## config.mk

```make
export PLATFORM = asap7
export DESIGN_NAME = shift_sequencer
export DESIGN_NICKNAME = d
export VERILOG_FILES = /design/src/rtl/shift_sequencer.sv
export SDC_FILE = /design/constraint.sdc
export NUM_CORES = 1
export LEC_CHECK = 0
export BUFFER_PORTS_ARGS = -buffer_cell BUFx2_ASAP7_75t_R
export CORE_MARGIN = 1
export CORE_UTILIZATION = 46
export CORNER = BC
export DETAILED_ROUTE_END_ITERATION = 10
export PLACE_DENSITY = 0.81
export SLEW_MARGIN = 20
export SYNTH_ARGS = -nofsm -noshare
export SYNTH_HDL_FRONTEND = slang
export SYNTH_SLANG_ARGS = --single-unit
```

## constraint.sdc

```tcl
# times in ps, capacitances in fF
create_clock -name clk -period 160 [get_ports clk]
set_clock_uncertainty 10 [all_clocks]
set_input_delay 8 -clock clk [delete_from_list [all_inputs] [get_ports clk]]
set_output_delay 8 -clock clk [all_outputs]
set_load 2 [all_outputs]
```

## src/rtl/shift_sequencer.sv

```systemverilog
`default_nettype none
// ============================================================================
// Module      : shift_sequencer
// Description : Control stage for an external 8-bit left/right shift register.
//               Accepts a job (byte, direction, count), loads the register,
//               lets it shift the requested number of cycles, then captures
//               the register output and offers it on a valid/ready port.
//               Optional macro SHIFT_SEQ_CLAMP_EN clamps the shift count to
//               WIDTH at accept (same result, shorter latency).
// Revision    : 1.0 - initial release
// ============================================================================
module shift_sequencer #(
  parameter int WIDTH = 8,
  parameter int CNT_W = 4
) (
  input  logic             clk,
  input  logic             reset,
  input  logic             in_valid,
  output logic             in_ready,
  input  logic [WIDTH-1:0] in_data,
  input  logic             in_dir,
  input  logic [CNT_W-1:0] in_count,
  output logic             sr_load_enable,
  output logic             sr_left_right_shift,
  output logic [WIDTH-1:0] sr_i,
  input  logic [WIDTH-1:0] sr_q,
  output logic             out_valid,
  input  logic             out_ready,
  output logic [WIDTH-1:0] out_data
);

  typedef enum logic [2:0] {
    IDLE  = 3'd0,
    LOAD  = 3'd1,
    SHIFT = 3'd2,
    CAPT  = 3'd3,
    DONE  = 3'd4
  } state_t;

  localparam logic [CNT_W-1:0] C_ONE_CNT = CNT_W'(1);
`ifdef SHIFT_SEQ_CLAMP_EN
  localparam logic [CNT_W-1:0] C_MAX_CNT = CNT_W'(WIDTH);
`endif

  state_t           state;
  logic [WIDTH-1:0] data_r;
  logic             dir_r;
  logic [CNT_W-1:0] cnt_r;
  logic [CNT_W-1:0] w_accept_cnt;

  // Count latched at accept; optionally clamped since shifts past WIDTH only add zeros
`ifdef SHIFT_SEQ_CLAMP_EN
  assign w_accept_cnt = (in_count > C_MAX_CNT) ? C_MAX_CNT : in_count;
`else
  assign w_accept_cnt = in_count;
`endif

  // Moore decode: the register reloads data_r in every state but SHIFT
  assign in_ready            = (state == IDLE);
  assign sr_load_enable      = (state == SHIFT);
  assign sr_i                = data_r;
  assign sr_left_right_shift = dir_r;

  // Sequencer FSM: job latch, shift counting, result capture and output handshake
  always_ff @(posedge clk or negedge reset) begin
    if (!reset) begin
      state     <= IDLE;
      data_r    <= '0;
      dir_r     <= 1'b0;
      cnt_r     <= '0;
      out_valid <= 1'b0;
      out_data  <= '0;
    end else begin
      case (state)
        IDLE: begin
          if (in_valid) begin
            data_r <= in_data;
            dir_r  <= in_dir;
            cnt_r  <= w_accept_cnt;
            state  <= LOAD;
          end
        end
        LOAD: begin
          // Register loads data_r on this edge; zero-count jobs skip shifting
          if (cnt_r == '0) state <= CAPT;
          else             state <= SHIFT;
        end
        SHIFT: begin
          cnt_r <= cnt_r - C_ONE_CNT;
          if (cnt_r == C_ONE_CNT) state <= CAPT;
        end
        CAPT: begin
          // Register output holds the final shifted value during this cycle
          out_data  <= sr_q;
          out_valid <= 1'b1;
          state     <= DONE;
        end
        DONE: begin
          if (out_ready) begin
            out_valid <= 1'b0;
            state     <= IDLE;
          end
        end
        default: state <= IDLE;
      endcase
    end
  end

endmodule
`default_nettype wire

```

==> metrics.json, run 1 <==
{
  "run_status": "finished with violations",
  "violations": "setup timing",
  "layout-drive-gt1-share": 0.555,
  "grt_overflow_total": 0,
  "synth_top_area_share": 0.515,
  "reg2reg_slack_ps": -1,
  "power_density_nw_per_um2": 51100,
  "die_h_um": 8.33,
  "timing_max_transition_violations_final": 0,
  "slew-limit-headroom": 0.749,
  "route.detailed.drc": 0,
  "post_synth_num_cell_types": 26,
  "cts_tree": "done",
  "internal_power_uw": 949,
  "synthTopCellsByArea": "DFFASRHQNx1_ASAP7_75t_R (51%), AO21x1_ASAP7_75t_R (9.0%), NOR2x1_ASAP7_75t_R (9.0%)",
  "timing.rr.start": "state[2]$_DFFE_PN0P_",
  "pwr-share-seq": 0.317,
  "worstHoldPathType": "primary input to async pin",
  "first_global_vias": 1713,
  "r2r.worst_path.cells": 6,
  "unrepaired_setup_endpoints_after_global_routing": "true",
  "power.switching_uw": 603,
  "finalSetupViolCount": 5,
  "multiInputGateArea_um2": 7.33,
  "ys_seq_elements": 25,
  "max_clock_freq_mhz": 6210,
  "finalWirelength_um": 477,
  "syn_area_um2": 18.4,
  "globalRouteTotalUtil": 0.0893,
  "routedWlPerCell_um": 1.49,
  "worst_hold_slack_ps": 2.24,
  "ios": 45,
  "irDropWorstVdd_v": 0.0166,
  "initial_core_util": 0.473,
  "area_of_the_die_um2": 69.3,
  "synth_top_area_cell": "DFFASRHQNx1_ASAP7_75t_R",
  "first_pass_iteration_count_of_the_detailed_router": 4,
  "power.leakage_nw": 15.0,
  "period_share": 1.01,
  "setup_slack_ps": -1.05,
  "worstPathRequired_ps": 176,
  "critical_path_class": "flip-flop to flip-flop",
  "synthesis.area_per_instance_um2": 0.145,
  "sequential_cell_area_um2": 9.48,
  "synth-seq-area-share": 0.515,
  "fraction_of_the_mapped_netlist_area_in_adder_cells": 0,
  "dominant_combinational_cell_family_by_area_after_synthesis": "compound AO/OA/AOI/OAI gates",
  "cts.path.max_buffers": 2,
  "synth_simple_gate_area_frac": 0.172,
  "timing.critical_path.to_type": "flip-flop",
  "postSynthCellCount": 127,
  "number_of_drc_violations_after_detailed_routing_iteration_0": 52,
  "cts_sinks": 25,
  "synth-compound-area-share": 0.192,
  "power_frac_clock": 0.067,
  "synth-xor-area-share": 0.00871,
  "combPwrFrac": 0.616,
  "postRouteAntennaNets": 0,
  "finalNetCount": 300,
  "utilization": 0.781,
  "critPathArrivalTime_ps": 177,
  "cts.reportedPaths.clkPinSlew_ps": 31,
  "async_flop_share": 1.00,
  "antenna_cells_inserted": 0,
  "worstSkewPairLatency_ps": 37,
  "grt_start_max_net_pins": 26,
  "crit_path_max_fanout": 5,
  "worstSetupStartpointType": "flip-flop",
  "layout_overhead_on_the_synthesized_area_pct": 65.0,
  "port_buffers": 44,
  "crit-reg2reg-capture": "out_data[4]$_DFFE_PN0P_",
  "worst_pin_slew_ps": 80.4,
  "synth.cells.most_frequent": "DFFASRHQNx1_ASAP7_75t_R (25), INVx1_ASAP7_75t_R (25), AO21x1_ASAP7_75t_R (19), NOR2x1_ASAP7_75t_R (19), AOI21x1_ASAP7_75t_R (5)",
  "finalHoldViolations": 0,
  "row_count": 23,
  "ys_warns": 1,
  "first_pass_grt_wire_length_um": 768,
  "switching_share": 0.389,
  "synth_flop_cell": "DFFASRHQNx1_ASAP7_75t_R",
  "vias": 1734,
  "gp_routability_congestion": 0.502,
  "clockRootBuffer": "BUFx2_ASAP7_75t_R",
  "fillers": 192,
  "detail_route.vias_per_cell": 5.42,
  "floorplan.die.width_um": 8.33,
  "period_needed_ps": 161,
  "htree_levels": 1,
  "detailedPlacementHpwl_um": 273,
  "cts_inserted_buffers": 3,
  "cap_violations": 0,
  "core_region_area_um2": 38.9
}
cell usage in the layout, fill, tap and decap left out:
cell,count
AND5x1_ASAP7_75t_R,1
AND3x1_ASAP7_75t_R,1
DFFASRHQNx1_ASAP7_75t_R,25
BUFx2_ASAP7_75t_R,111
AO21x1_ASAP7_75t_R,19
XOR2x2_ASAP7_75t_R,1
NOR2x2_ASAP7_75t_R,3
INVx2_ASAP7_75t_R,2
AND4x1_ASAP7_75t_R,1
AND2x4_ASAP7_75t_R,1
INVx1_ASAP7_75t_R,23
BUFx4f_ASAP7_75t_R,2
AOI211x1_ASAP7_75t_R,1
AO221x2_ASAP7_75t_R,1
OA21x2_ASAP7_75t_R,4
AND2x2_ASAP7_75t_R,4
AO21x2_ASAP7_75t_R,2
AND2x6_ASAP7_75t_R,1
BUFx6f_ASAP7_75t_R,2
TIEHIx1_ASAP7_75t_R,25
OA211x2_ASAP7_75t_R,1
AOI21x1_ASAP7_75t_R,5
AND3x4_ASAP7_75t_R,2
OR3x1_ASAP7_75t_R,2
NOR2x1_ASAP7_75t_R,17
AO32x1_ASAP7_75t_R,2
BUFx12f_ASAP7_75t_R,1
NAND2x2_ASAP7_75t_R,1
BUFx3_ASAP7_75t_R,13
cells by family (layout without fill, tap and decap cells):
family | count (synthesis) | count (layout)
AO/OA/AOI/OAI | 35 | 35
AND/OR/NAND/NOR | 33 | 34
buffers and inverters | 32 | 154
flip-flops | 25 | 25
other | 1 | 25
XOR/XNOR | 1 | 1
power by group through the flow:
stage / Combinational, mW / Sequential [mW] / Clock (mW)
global placement: 0.739 / 0.506 / 0
CTS: 0.913 / 0.487 / 0.104
floorplan: 0.618 / 0.494 / 0
global route: 0.993 / 0.498 / 0.107
finish: 0.956 / 0.491 / 0.104
detailed placement: 0.752 / 0.510 / 0
how the worst max path moves through the flow:
| stage | start | end | slack (ps) | cells past startpoint |
|---|---|---|---|---|
| after floorplan | state[0]$_DFFE_PN0P_ | out_data[0]$_DFFE_PN0P_ | -5 | 6 |
| after CTS | state[2]$_DFFE_PN0P_ | in_ready | -0.6 | 3 |
| after global routing | state[2]$_DFFE_PN0P_ | out_data[1]$_DFFE_PN0P_ | -4 | 6 |
| final | state[2]$_DFFE_PN0P_ | out_data[4]$_DFFE_PN0P_ | -1 | 6 |
| after detailed placement | state[0]$_DFFE_PN0P_ | cnt_r[1]$_DFFE_PN0P_ | -5 | 4 |
| after global placement | state[0]$_DFFE_PN0P_ | cnt_r[1]$_DFFE_PN0P_ | -0.2 | 4 |
cell type report:
class	instances	area share
clock buffers	4	0.00960
inverters	25	0.0369
multi-input cells	70	0.241
flip-flops and latches	25	0.312
well taps	46	0.0441
tie cells	25	0.0360
repair buffers	125	0.320
worst max-delay path: stages (launching register included):
cell	delay (ps)
DFFASRHQNx1_ASAP7_75t_R	48
BUFx3_ASAP7_75t_R	20
BUFx6f_ASAP7_75t_R	14
AND3x4_ASAP7_75t_R	19
BUFx4f_ASAP7_75t_R	16
NOR2x1_ASAP7_75t_R	7
AO21x1_ASAP7_75t_R	13
routing by layer:
metal / track usage / wire (um) / vias to the layer above
M1: - / - / 670
M2: 0.157 / 148 / 931
M3: 0.216 / 268 / 105
M4: 0.0232 / 34 / 28
M6: 0 / 0 / 0
M7: 0 / 0 / -
M5: 0.0352 / 26 / 0
registers in the layout (all words and copies together), names as in the netlist:
register	count
out_valid	1
state	3
sr_left_right_shift	1
sr_i	8
cnt_r	4
out_data	8
repair_timing:
| item | in CTS | in global routing |
|---|---|---|
| gates cloned | 2 | 1 |
| hold buffers | 65 | 0 |
| setup buffers | 7 | 2 |
| endpoints found under the setup margin | 23 | 24 |
| gates resized for setup | 11 | 6 |
| endpoints found under the hold margin | 48 | 0 |
| pin swaps | 2 | 3 |
through the flow:
| stage | setup slack (ps) | total power [mW] | std cells | TNS [ps] | instance area [um^2] |
|---|---|---|---|---|---|
| floorplan | -5.10 | 1.11 | 151 | -27.0 | 19.5 |
| global placement | -0.182 | 1.25 | 239 | -0.182 | 23.6 |
| detailed placement | -4.75 | 1.26 | 239 | -20.5 | 23.6 |
| CTS | -0.591 | 1.50 | 317 | -0.866 | 29.9 |
| global route | -4.40 | 1.60 | 320 | -55.3 | 30.4 |
| finish | -1.05 | 1.55 | 320 | -3.00 | 30.4 |
(Power assumes the default switching activity.)
==> run 2, diff against run 1 <==
--- a/config.mk
+++ b/config.mk
@@ -5,11 +5,11 @@
 export SDC_FILE = /design/constraint.sdc
 export NUM_CORES = 1
 export LEC_CHECK = 0
-export BUFFER_PORTS_ARGS = -buffer_cell BUFx2_ASAP7_75t_R
 export CORE_MARGIN = 1
-export CORE_UTILIZATION = 46
+export CORE_UTILIZATION = 55
 export CORNER = BC
 export DETAILED_ROUTE_END_ITERATION = 10
+export DONT_BUFFER_PORTS = 1
 export PLACE_DENSITY = 0.81
 export SLEW_MARGIN = 20
 export SYNTH_ARGS = -nofsm -noshare
==> run 2 against run 1 <==
Net effect:
- the run still ends with setup timing unresolved
- maximum frequency fell by 1.3%
- worst setup slack got worse by 2.2 ps
- sequential share of layout area rose by 1.4 points
- sequential cell count is the same
- first-iteration DRC count decreased by 35%
- via count shrank 3.5%
- core utilization grew 12 points
- count of clock-buffer cells in the layout is the same
- sequential power up 1%
- final cell count decreased by 6.6%
- critical endpoint is now out_data[7]$_DFFE_PN0P_
==> metrics.json, run 2 (same netlist as run 1, synthesis figures left out) <==
{
  "power_density_nw_per_um2": 51600,
  "worstSkewPairLatency_ps": 38,
  "grt_overflow_total": 0,
  "violations": "setup timing",
  "timing.critical_path.to_type": "flip-flop",
  "cts_inserted_buffers": 3,
  "gp_routability_congestion": 0.502,
  "irDropWorstVdd_v": 0.0357,
  "first_pass_iteration_count_of_the_detailed_router": 2,
  "worstSetupStartpointType": "flip-flop",
  "first_global_vias": 1661,
  "timing_max_transition_violations_final": 0,
  "cts.reportedPaths.clkPinSlew_ps": 33,
  "critPathArrivalTime_ps": 179,
  "run_status": "finished with violations",
  "globalRouteTotalUtil": 0.0963,
  "unrepaired_setup_endpoints_after_global_routing": "true",
  "htree_levels": 1,
  "finalNetCount": 283,
  "cts_sinks": 25,
  "period_needed_ps": 163,
  "r2r.worst_path.cells": 6,
  "ios": 45,
  "timing.rr.start": "state[0]$_DFFE_PN0P_",
  "layout_overhead_on_the_synthesized_area_pct": 58.1,
  "crit-reg2reg-capture": "out_data[7]$_DFFE_PN0P_",
  "floorplan.die.width_um": 7.79,
  "path_cells": "BUFx3, INVx1, AND3x4, BUFx6f, NOR2x2, AO21x1",
  "detail_route.vias_per_cell": 5.60,
  "cts.path.max_buffers": 2,
  "core_region_area_um2": 32.5,
  "period_share": 1.02,
  "number_of_drc_violations_after_detailed_routing_iteration_0": 34,
  "worstHoldPathType": "primary input to async pin",
  "cp_slowest_stage_delay_ps": 52,
  "detailedPlacementHpwl_um": 246,
  "initial_core_util": 0.567,
  "power.leakage_nw": 14.4,
  "slew-limit-headroom": 0.741,
  "worst_hold_slack_ps": 1.92,
  "port_buffers": 0,
  "area_of_the_die_um2": 60.6,
  "critical_path_class": "flip-flop to flip-flop",
  "clockRootBuffer": "BUFx2_ASAP7_75t_R",
  "first_pass_grt_wire_length_um": 739,
  "layout-drive-gt1-share": 0.518,
  "setup_slack_ps": -3.25,
  "layout.cells.most_common_list": "BUFx2_ASAP7_75t_R (94), INVx1_ASAP7_75t_R (25), DFFASRHQNx1_ASAP7_75t_R (25), TIEHIx1_ASAP7_75t_R (25), AO21x1_ASAP7_75t_R (19)",
  "routedWlPerCell_um": 1.55,
  "row_count": 21,
  "worst_pin_slew_ps": 82.9,
  "antenna_cells_inserted": 0,
  "setup.worst_path.start": "state[0]$_DFFE_PN0P_",
  "die_h_um": 7.79,
  "cap_violations": 0,
  "crit_path_max_fanout": 5,
  "postRouteAntennaNets": 0,
  "finalSetupViolCount": 11,
  "finalWirelength_um": 463,
  "reg2reg_slack_ps": -3,
  "mostFrequentLayoutCell": "BUFx2_ASAP7_75t_R",
  "cts_tree": "done",
  "route.detailed.drc": 0,
  "max_clock_freq_mhz": 6130,
  "vias": 1673,
  "dp_worst_setup_slack_ps": -2.77,
  "cp_slowest_cell": "DFFASRHQNx1_ASAP7_75t_R",
  "finalHoldViolations": 0,
  "grt_start_max_net_pins": 26,
  "worstPathRequired_ps": 175
}
-- run 2: cell types whose count changed in the layout (fill, tap and decap cells not counted), sizes merged --
cell / change
BUF: -17
-- run 2: how the worst max path moves through the flow --
stage,slack (ps),cells past startpoint,to
after floorplan,-5,6,out_data[0]$_DFFE_PN0P_
after global placement,0.5,3,cnt_r[0]$_DFFE_PN0P_
after global routing,-6,6,out_data[2]$_DFFE_PN0P_
after detailed placement,-3,4,cnt_r[1]$_DFFE_PN0P_
after CTS,-2,3,sr_load_enable
final,-3,6,out_data[7]$_DFFE_PN0P_
-- run 2: timing repair --
| item | 4_1_cts | 5_1_grt |
|---|---|---|
| setup buffers | 5 | 2 |
| pin swaps | 4 | 4 |
| setup endpoints to repair | 16 | 24 |
| hold buffers | 91 | 0 |
| cloned | 1 | 2 |
| gates resized for setup | 4 | 12 |
| hold endpoints to repair | 49 | 0 |
-- run 2: layer usage --
layer	wire length, um	global-route usage	up-vias	part of all wire
M7	0	0	-	0
M6	0	0	0	0
M2	158	0.202	887	0.34
M3	244	0.214	121	0.53
M4	38	0.0217	29	0.082
M1	-	-	636	-
M5	21	0.0320	0	0.045
-- run 2: power breakdown --
part / switching [mW] / total (mW) / leakage [nW] / internal (mW)
logic: 0.413 / 0.863 / 11.2 / 0.450
clock network: 0.0747 / 0.143 / 0.359 / 0.0683
registers: 0.0997 / 0.497 / 2.86 / 0.398
-- run 2: critical path, delay by kind of cell (launching register included) --
family	cells	cell delay, ps
and+or+nand+nor	2	28
DFF	1	52
buffers and inverters	3	45
AOI/OAI and AO/OA	1	13
-- run 2: layout make-up --
| class | count | area, um^2 |
|---|---|---|
| Sequential cell | 25 | 9.48 |
| Timing Repair Buffer | 108 | 8.44 |
| Multi-Input combinational cell | 70 | 7.33 |
| Fill cell | 109 | 3.34 |
| Tap cell | 42 | 1.22 |
| Inverter | 25 | 1.09 |
| Tie cell | 25 | 1.09 |
| Clock buffer | 4 | 0.452 |
-- run 2: stage by stage --
stage / cells / instance area [um^2] / power (mW) / util / TNS (ps)
2_1_floorplan: 151 / 19.5 / 1.11 / - / -27.0
3_3_place_gp: 194 / 20.5 / 1.15 / 0.632 / 0
3_5_place_dp: 194 / 20.5 / 1.16 / 0.632 / -6.05
4_1_cts: 295 / 28.3 / 1.43 / 0.873 / -7.68
5_1_grt: 299 / 29.1 / 1.55 / 0.897 / -86.5
6_report: 299 / 29.1 / 1.50 / 0.897 / -16.2
